$ cat src/rtl/apu_pkg.sv
// Shared definitions for the APU length counter bank: the 32-entry length
// lookup table and the 5-bit table index type.
package apu_pkg;

    typedef logic [4:0] apu_len_idx_t;

    localparam logic [7:0] APU_LENGTH_TABLE [32] = '{
        8'd10,  8'd254, 8'd20,  8'd2,   8'd40,  8'd4,   8'd80,  8'd6,
        8'd160, 8'd8,   8'd60,  8'd10,  8'd14,  8'd12,  8'd26,  8'd14,
        8'd12,  8'd16,  8'd24,  8'd18,  8'd48,  8'd20,  8'd96,  8'd22,
        8'd192, 8'd24,  8'd72,  8'd26,  8'd16,  8'd28,  8'd32,  8'd30
    };

endpackage

$ cat src/rtl/apu_length_lut.sv
// Length lookup: maps the CPU-written 5-bit index to its 8-bit load value.
// One instance is shared by every channel of the bank.
module apu_length_lut
    import apu_pkg::*;
(
    input  apu_len_idx_t idx,
    output logic [7:0]   value
);

    // Pure table read, no state.
    always_comb begin
        value = APU_LENGTH_TABLE[idx];
    end

endmodule

$ cat src/rtl/apu_length_counter_bank.sv
// Multi-channel APU length counter bank with a shared length table and a
// debug readback port.
// Optional macro APU_LENGTH_QUIRK_EN: 2A03 reload/clock collision (a load
// landing on a live, unhalted decrement is dropped) and a one-cycle delayed
// halt through the halt_q register. Undefined: load always wins and halt
// acts immediately.
module apu_length_counter_bank
    import apu_pkg::*;
#(
    parameter int NUM_CH   = 4,
    parameter int LENGTH_W = 8,
    localparam int SEL_W   = (NUM_CH > 1) ? $clog2(NUM_CH) : 1
) (
    input  logic                clk,
    input  logic                rst,
    input  logic [NUM_CH-1:0]   length_en,
    input  logic [NUM_CH-1:0]   length_halt,
    input  logic                l_pulse,
    input  logic [4:0]          from_cpu,
    input  logic [NUM_CH-1:0]   length_wren,
    input  logic [SEL_W-1:0]    rd_sel,
    output logic [LENGTH_W-1:0] rd_length,
    output logic [NUM_CH-1:0]   active_out
);

    generate
        if (LENGTH_W < 8) begin : g_bad_width
            $error("apu_length_counter_bank: LENGTH_W must be at least 8");
        end
        if (NUM_CH < 1 || NUM_CH > 8) begin : g_bad_num_ch
            $error("apu_length_counter_bank: NUM_CH must be in 1..8");
        end
    endgenerate

    logic [7:0]          lut_value;
    logic [LENGTH_W-1:0] load_value;
    logic [NUM_CH-1:0]   halt_eff;
    logic [NUM_CH-1:0][LENGTH_W-1:0] cnt_all;
    logic [LENGTH_W-1:0] rd_mux [2**SEL_W];

    apu_length_lut u_lut (
        .idx   (apu_len_idx_t'(from_cpu)),
        .value (lut_value)
    );

    assign load_value = LENGTH_W'(lut_value);

`ifdef APU_LENGTH_QUIRK_EN
    logic [NUM_CH-1:0] halt_q;
    logic [NUM_CH-1:0] halt_d;

    // Halt is sampled a cycle late, matching the 2A03 register path.
    always_comb begin
        halt_d = length_halt;
    end

    // Registered halt copy.
    always_ff @(posedge clk) begin
        if (rst) halt_q <= '0;
        else     halt_q <= halt_d;
    end

    assign halt_eff = halt_q;
`else
    assign halt_eff = length_halt;
`endif

    generate
        for (genvar i = 0; i < NUM_CH; i++) begin : g_ch
            logic [LENGTH_W-1:0] cnt_q;
            logic [LENGTH_W-1:0] cnt_d;
            logic                dec_ok;

            // Next count: disable clears, then load, then decrement, else hold.
            always_comb begin
                dec_ok = l_pulse & ~halt_eff[i] & (cnt_q != '0);
                cnt_d  = cnt_q;
                if (!length_en[i]) begin
                    cnt_d = '0;
                end else if (length_wren[i]) begin
`ifdef APU_LENGTH_QUIRK_EN
                    // A live decrement on the same cycle swallows the load.
                    if (dec_ok) cnt_d = cnt_q - 1'b1;
                    else        cnt_d = load_value;
`else
                    cnt_d = load_value;
`endif
                end else if (dec_ok) begin
                    cnt_d = cnt_q - 1'b1;
                end
            end

            // Counter register.
            always_ff @(posedge clk) begin
                if (rst) cnt_q <= '0;
                else     cnt_q <= cnt_d;
            end

            assign cnt_all[i]    = cnt_q;
            assign active_out[i] = (cnt_q != '0);
        end

        // Pad the readback mux so unused select codes read as zero.
        for (genvar j = 0; j < 2**SEL_W; j++) begin : g_rd
            if (j < NUM_CH) begin : g_live
                assign rd_mux[j] = cnt_all[j];
            end else begin : g_pad
                assign rd_mux[j] = '0;
            end
        end
    endgenerate

    // Debug readback of the selected channel.
    always_comb begin
        rd_length = rd_mux[rd_sel];
    end

endmodule

$ cat config.mk
export PLATFORM = asap7
export DESIGN_NAME = apu_length_counter_bank
export DESIGN_NICKNAME = d
export VERILOG_FILES = /design/src/rtl/apu_pkg.sv /design/src/rtl/apu_length_lut.sv /design/src/rtl/apu_length_counter_bank.sv
export SDC_FILE = /design/constraint.sdc
export NUM_CORES = 1
export LEC_CHECK = 0
export BUFFER_PORTS_ARGS = -buffer_cell BUFx2_ASAP7_75t_R
export CORE_MARGIN = 1
export CORE_UTILIZATION = 47
export CORNER = WC
export DETAILED_ROUTE_END_ITERATION = 6
export PLACE_DENSITY = 0.65
export SLEW_MARGIN = 15
export SYNTH_ARGS = -nofsm -noshare
export SYNTH_HDL_FRONTEND = slang
export SYNTH_SLANG_ARGS = --single-unit
$ cat constraint.sdc
# times in ps, capacitances in fF
create_clock -name clk -period 550 [get_ports clk]
set_clock_uncertainty 5 [all_clocks]
set_input_delay 55 -clock clk [delete_from_list [all_inputs] [get_ports clk]]
set_output_delay 55 -clock clk [all_outputs]
set_load 0.5 [all_outputs]
==> flow_summary.toml, run 1 <==
[drt]
drtAntennaViolNets = 0
drt-initial-drc-count = 109
routed_wl_um = 790
drtPass1Iterations = 4
wl_per_cell_um = 1.96
detailroute.via_count = 2897
vias_per_cell = 7.17
drc = 0

[place]
dp_cells = 396
place_congestion = 0.536
hpwlAfterDp_um = 587
place_ws_ps = 102
placed_area_um2 = 39.2
io_buffer_count = 33

[pwr]
total_power_uw = 131
irDropWorstVdd_mv = 0.846
leakagePower_uw = 0.477
p_per_area_mw_per_mm2 = 3280

[yosys]
netlist_instances = 310
synth_cell_type_count = 30
synth_common_cells = "34 x INVx1, 32 x DFFHQNx1, 32 x NAND2x1, 30 x AND3x1, 24 x AO21x1"
synth_top_area_cell = "DFFHQNx1"
synth_warnings = 1
syn_area_um2 = 35.8
yosysTopAreaCellShare = 0.261
avgSynthCellArea_um2 = 0.116
async_reset_ff_frac = 0
synth_fa_ha_area_frac = 0
synth_comb_area_leader = "simple AND/OR/NAND/NOR gates"
yosysMostFrequentCell = "INVx1"
synth_compound_area_frac = 0.290
ys_seq_area_frac = 0.261
synth_xor_xnor_area_share = 0.0452
ys.flop_type = "DFFHQNx1"
yosys.area_share.simple = 0.331
ys_ff_latch = 32
synth.net_count = 332
synth.area.top_cells = "DFFHQNx1 26%, NAND2x1 7.8%, AND3x1 7.3%"

[clock_network]
cts_hold_buf = 1
cts_buffers = 5
cts_resized = 0
cts_tree = "done"
clock-sinks = 32
clock_latency_ps = 77
clock-root-buffer = "BUFx2"
clkTransAtPathRegs_ps = 49
cts_max_path_buffers = 2
htreeDepth = 2
post-cts-setup-buffers = 0

[sta]
slew_viol_final = 0
worstMarginPinSlew_ps = 205
fin_crit_sh = 0.827
setup_viol_count_final = 0
setup-tns-final_ps = 0
hold_viol = 0
rsz0062_at_grt = "no"
fin_crit_ps = 455
clock.fmax_ghz = 2.20
fin_ws_ps = 95.2
max_slew_margin = 0.358

[run]
cap_violations = 0

[worst_setup_path]
r2r_start = "g_ch[2].cnt_q[0]"
cp_data_required_time_ps = 609
critPathLaunch = "g_ch[2].cnt_q[0]"
path_max_fanout = 10
start_kind = "flop"
critPathCaptureType = "flop"
cp.arrival_ps = 513
critPathKind = "flop to flop"

[cells_and_area]
drive_above_1_share = 0.315
final_area_um2 = 39.8
diodes = 0
fin_cells = 404
fillers = 441
finalNetCount = 362
top_regs = "g_ch.cnt_q: 32 flops"
multi_input_comb_area_um2 = 23.9
syn2layout_area_growth_pct = 11.2
top_register = "g_ch.cnt_q"
seqCellArea_um2 = 9.33
largest_register_ffs = 32

[hold_path]
min_path_type = "input port to flop"
worstHoldStart = "length_en[1]"

[die]
die_h_um = 10.7
die_width_um = 10.7
io_pins = 34
core_area_um2 = 75.1
die_area_um2 = 115
initial_core_util = 0.477
std_cell_rows = 32

[status]
outcome = "completed"

[grt]
grt_pass1_vias = 2542
grt.overflow.total = 0
track_usage = 0.0853
grt_max_degree = 33
grt_pass1_wl_mm = 1.22
kinds of logic after synthesis:
group	Yosys count
xor gates and xnor gates	10
buffers and inverters	48
AOI/OAI and AO/OA	92
DFF	32
and+or+nand+nor	128
worst paths after layout:
| check | endpoint | slack, ps | depth (start not counted) |
|---|---|---|---|
| min | g_ch[1].cnt_q[1] | 7 | 3 |
| min reg2reg | g_ch[0].cnt_q[7] | 103 | 2 |
| max | g_ch[2].cnt_q[3] | 95 | 6 |
| max reg2reg | g_ch[2].cnt_q[3] | 95 | 6 |
layout by cell type (no fill, tap or decap), types with 3 or more instances in the layout:
cell / Yosys / layout
BUFx2: 12 / 42
INVx1: 34 / 34
NAND2x1: 32 / 32
DFFHQNx1: 32 / 32
AND3x1: 30 / 30
AO21x1: 24 / 24
AND2x2: 18 / 18
AOI21x1: 17 / 17
OA21x2: 16 / 16
OA211x2: 13 / 13
AND4x1: 13 / 13
OR3x1: 12 / 12
XNOR2x2: 9 / 9
NOR2x1: 8 / 8
AO22x1: 7 / 7
AO221x1: 6 / 6
AND5x1: 6 / 6
AOI211x1: 4 / 4
AND4x2: 3 / 3
layer usage:
layer | vias to the layer above | share of wire | global-route usage | wire, µm
M1 | 1169 | - | - | -
M2 | 1568 | 0.41 | 0.209 | 324
M3 | 146 | 0.48 | 0.163 | 376
M4 | 14 | 0.090 | 0.0215 | 71
M5 | 0 | 0.023 | 0.0235 | 18
M6 | 0 | 0 | 0 | 0
M7 | - | 0 | 0 | 0
cell type report:
class,instances,share of cell area
clock buffer,7,0.0150
inverter,34,0.0373
multi-input combinational,230,0.599
sequential,32,0.234
tap,64,0.0469
timing repair buffer,37,0.0677
stage by stage:
stage | utilization | hold WS, ps
3_5_place_dp | 0.521 | 86.2
3_3_place_gp | 0.521 | 85.4
5_1_grt | 0.530 | 1.69
4_1_cts | 0.530 | 5.04
2_1_floorplan | - | 54.2
6_report | 0.530 | 6.87
power by group:
part | switching, µW | internal, µW | leakage, µW
Combinational | 20.2 | 19.9 | 0.386
Sequential | 2.49 | 56.6 | 0.0827
Clock | 18.8 | 12.4 | 0.00849
worst max-delay path: stages (launching register included):
cell and delay, ps:
DFFHQNx1 114, AND4x1 70, AOI211x1 94, BUFx2 71
AOI21x1 20, OA21x2 36, OA21x2 30
Note: power is estimated with default switching activity, not from simulation.
==> run 2: changes to the inputs <==
clock period = 432 ps   (was 550 ps; I/O delays follow)
==> run 2 against run 1 <==
Compared with the run above:
- critical path depth fell by 1
- register-to-register slack worse by 62 ps
- clock power rose by 24%
- global-route usage rose by 0.34 points
- wire length rose by 2.4%
- core utilization increased by 2.6 points
- die area unchanged
- worst hold slack improved by 3.7 ps
- sequential power grew 25%
- final cell count rose by 6.7%
- combinational power increased by 38%
- critical path type is now flop to output pin
- critical endpoint is now rd_length[0]
==> flow_summary.toml, run 2 (synthesis results as in run 1) <==
[worst_setup_path]
reg2reg_setup_slack_ps = 34
r2r_start = "g_ch[1].cnt_q[7]"
worstPathCellList = "BUFx2, NAND2x1, OA211x2, AO21x1, BUFx2"
critPathLaunch = "g_ch[2].cnt_q[0]"
cpMostUsedCell = "BUFx2"
r2r_cells = 6
crit_end = "rd_length[0]"
critPathSlowestCell = "DFFHQNx1"
cpPeakStageDelay_ps = 89
critPathKind = "flop to output pin"
path_buf_inv = 2
path_delay_family = "compound AO/OA/AOI/OAI gates"
critPathCaptureType = "output pin"
worstSetupPathDepth = 5
start_kind = "flop"
r2r-end = "g_ch[1].cnt_q[5]"
path_max_fanout = 5
cp_data_required_time_ps = 384
cp.arrival_ps = 355

[drt]
drtAntennaViolNets = 0
detailroute.via_count = 3117
m3_length_um = 398
drt-m2-wl_um = 320
drc = 0
drt-initial-drc-count = 71
routed_wl_um = 809
drtPass1Iterations = 3
wl_m4_um = 71
wl_per_cell_um = 1.88
vias_per_cell = 7.23

[sta]
clock.fmax_ghz = 2.48
hold_viol = 0
rsz0062_at_grt = "no"
slew_viol_final = 0
fin_ws_ps = 28.8
setup_viol_count_final = 0
max_slew_margin = 0.382
fin_crit_sh = 0.933
fin_crit_ps = 403
worstMarginPinSlew_ps = 198

[die]
io_pins = 34
initial_core_util = 0.477
core_area_um2 = 75.1
die_width_um = 10.7
die_area_um2 = 115
die_h_um = 10.7
std_cell_rows = 32

[grt]
track_usage = 0.0887
grt_pass1_vias = 2788
grt_pass1_wl_mm = 1.28
grt_max_degree = 33
grt.overflow.total = 0

[run]
cap_violations = 0

[cells_and_area]
finalNetCount = 388
utilization = 0.556
fin_cells = 431
syn2layout_area_growth_pct = 16.6
layout_common_cells = "70 x BUFx2, 34 x INVx1, 32 x NAND2x1, 32 x DFFHQNx1, 30 x AND3x1"
top_register = "g_ch.cnt_q"
mostFrequentLayoutCell = "BUFx2"
drive_above_1_share = 0.365
top_regs = "g_ch.cnt_q: 32 flops"
largest_register_ffs = 32
diodes = 0

[clock_network]
clock-root-buffer = "BUFx2"
post-cts-setup-buffers = 0
clock-sinks = 32
cts_buffers = 5
cts_tree = "done"
clkTransAtPathRegs_ps = 47
clock_latency_ps = 76
cts_max_path_buffers = 2
htreeDepth = 2

[status]
outcome = "completed"

[place]
hpwlAfterDp_um = 629
place_congestion = 0.530
io_buffer_count = 33
dp_cells = 421
place_ws_ps = 37.4

[pwr]
p_per_area_mw_per_mm2 = 4020
irDropWorstVdd_mv = 1.24
leakagePower_uw = 0.513

[hold_path]
worstHoldStart = "length_en[3]"
min_path_type = "input port to flop"
-- run 2: cell types whose count changed in the layout (fill, tap and decap cells not counted), sizes merged --
cell / change
BUF: +27
-- run 2: final cells by class --
class                           count  area, µm²
Fill cell                         436       33.4
Multi-Input combinational cell    230       23.9
Sequential cell                    32       9.33
Timing Repair Buffer               63       4.59
Tap cell                           64       1.87
Inverter                           34       1.49
Clock buffer                        8      0.627
-- run 2: metal layers --
layer  vias up  global-route usage  part of all wire
M1        1222                   -                 -
M2        1707               0.213              0.40
M3         173               0.177              0.49
M4          15              0.0176             0.088
M5           0              0.0250             0.023
M6           0                   0                 0
M7           -                   0                 0
-- run 2: worst min-delay path, cell delays in order --
cell and delay, ps:
BUFx2 23, BUFx2 29, AND4x1 24
-- run 2: repair_timing --
item,in CTS,in global routing
hold buffers,2,0
hold endpoints to repair,3,0
gates resized for setup,0,0
-- run 2: per-stage QoR --
step | TNS, ps | hold slack [ps] | area (µm²) | power (µW)
floorplan | -20.5 | 42.4 | 35.8 | 118
global placement | 0 | 73.8 | 41.0 | 132
detailed placement | 0 | 73.5 | 41.0 | 132
CTS | 0 | 8.81 | 41.8 | 169
global route | 0 | 6.89 | 41.8 | 174
finish | 0 | 10.6 | 41.8 | 168
-- run 2: worst min-delay path by stage --
stage	end	cells after the start
floorplan	g_ch[3].cnt_q[7]	1
global placement	g_ch[3].cnt_q[7]	2
detailed placement	g_ch[3].cnt_q[7]	2
CTS	g_ch[3].cnt_q[7]	3
global route	g_ch[3].cnt_q[7]	3
finish	g_ch[3].cnt_q[7]	3
-- run 2: where the power goes --
part | total, µW | switching, µW | leakage [µW] | internal [µW]
sequential | 73.6 | 1.49 | 0.0827 | 72.0
combinational | 55.7 | 28.1 | 0.421 | 27.2
clock | 38.7 | 22.7 | 0.00849 | 16.0
total | 168 | 52.3 | 0.513 | 115
==> run 3: changes to the inputs <==
BUFFER_PORTS_ARGS = unset   (was -buffer_cell BUFx2_ASAP7_75t_R)
DONT_BUFFER_PORTS = 1   (was unset)
PLACE_DENSITY = 0.61   (was 0.65)
==> run 3 against run 2 <==
Compared with the run above:
- first-iteration DRC count increased by 28%
- flip-flop and latch count is the same
- final cell count down 6.0%
- critical endpoint is now g_ch[3].cnt_q[1]
- largest cell class unchanged
- largest power group unchanged
==> flow_summary.toml, run 3 (synthesis results as in run 1) <==
[status]
outcome = "completed"

[grt]
grt_pass1_wl_mm = 1.31
track_usage = 0.0908
globalRoute.busiestLayer = "M2"
grt_max_degree = 33
grt.overflow.total = 0
grtUsagem4 = 0.0240
use_m2 = 0.212
grt_pass1_vias = 2745
gr-usage-m3 = 0.183

[place]
dp_cells = 384
place_ws_ps = 24.4
hpwlAfterDp_um = 619
io_buffer_count = 0
place_congestion = 0.543

[drt]
m3_length_um = 404
drt-initial-drc-count = 91
vias_per_cell = 7.33
drt-m2-wl_um = 327
wl_m4_um = 65
drtPass1Iterations = 3
routed_wl_um = 819
drc = 0
wl_per_cell_um = 2.02
drtAntennaViolNets = 0
detailroute.via_count = 2967

[run]
cap_violations = 0

[clock_network]
cts_max_path_buffers = 2
clock_latency_ps = 75
cts_tree = "done"
clock-sinks = 32
clock-root-buffer = "BUFx2"
htreeDepth = 2
clkTransAtPathRegs_ps = 47
post-cts-setup-buffers = 0
cts_buffers = 5

[worst_setup_path]
critPathCaptureType = "flop"
r2r_start = "g_ch[3].cnt_q[6]"
critPathLaunch = "g_ch[3].cnt_q[6]"
cp.arrival_ps = 470
critPathKind = "flop to flop"
cp_data_required_time_ps = 487
start_kind = "flop"
path_max_fanout = 8

[pwr]
leakagePower_uw = 0.485
p_per_area_mw_per_mm2 = 4040
irDropWorstVdd_mv = 1.32

[cells_and_area]
top_regs = "g_ch.cnt_q: 32 flops"
diodes = 0
layout_common_cells = "44 x BUFx2, 34 x INVx1, 32 x NAND2x1, 32 x DFFHQNx1, 30 x AND3x1"
top_register = "g_ch.cnt_q"
syn2layout_area_growth_pct = 11.3
utilization = 0.531
finalNetCount = 362
mostFrequentLayoutCell = "BUFx2"
fin_cells = 405
largest_register_ffs = 32
drive_above_1_share = 0.317

[sta]
setup_viol_count_final = 0
clock.fmax_ghz = 2.41
worstMarginPinSlew_ps = 159
fin_crit_sh = 0.960
max_slew_margin = 0.502
hold_viol = 0
slew_viol_final = 0
setup-tns-final_ps = 0
fin_crit_ps = 415
rsz0062_at_grt = "no"
fin_ws_ps = 17.2

[die]
io_pins = 34
die_area_um2 = 115
initial_core_util = 0.477
die_width_um = 10.7
std_cell_rows = 32
core_area_um2 = 75.1
die_h_um = 10.7

[hold_path]
min_path_type = "input port to flop"
worstHoldStart = "length_en[3]"
## run 3: cell types whose count changed in the layout (fill, tap and decap cells not counted)
cell / previous run / this run
BUFx2: 70 / 44
## run 3: final cells by class
cell class	count	area (µm²)
inverter	34	1.49
tap	64	1.87
timing repair buffer	37	2.70
multi-input combinational	230	23.9
clock buffer	8	0.627
fill	449	35.3
sequential	32	9.33
## run 3: worst paths after layout
kind	to	slack, ps	depth (start not counted)
setup / recovery	g_ch[3].cnt_q[1]	17	5
hold / removal	g_ch[3].cnt_q[4]	6	2
setup reg to reg	g_ch[3].cnt_q[1]	17	5
hold reg to reg	g_ch[0].cnt_q[7]	102	2
## run 3: repair_timing
| item | in CTS | in global routing |
|---|---|---|
| gates resized for setup | 0 | 0 |
| hold endpoints to repair | 23 | 6 |
| hold buffers | 11 | 2 |
## run 3: power breakdown
group / total (µW) / switching (µW) / internal, µW
logic: 47.8 / 24.0 / 23.4
clock network: 39.4 / 23.4 / 16.0
registers: 73.7 / 1.64 / 72.0
## run 3: worst max-delay path: stages, from the launching register on
cell and delay [ps]:
DFFHQNx1 106, AND4x1 66, AOI211x1 83, AND2x2 63
XNOR2x2 43, AO22x1 31
## run 3: through the flow
step                total power, µW  hold WS (ps)  instance area (µm²)
detailed placement              122          42.9                 38.3
global placement                122          42.7                 38.3
CTS                             161         0.483                 39.7
global route                    167         0.215                 39.9
floorplan                       118          42.4                 35.8
finish                          161          6.10                 39.9
## run 3: routing by layer
metal  part of all wire  up-vias
M3                 0.49      152
M2                 0.40     1628
M5                0.026        0
M7                    0        -
M1                    -     1170
M6                    0        0
M4                0.079       17
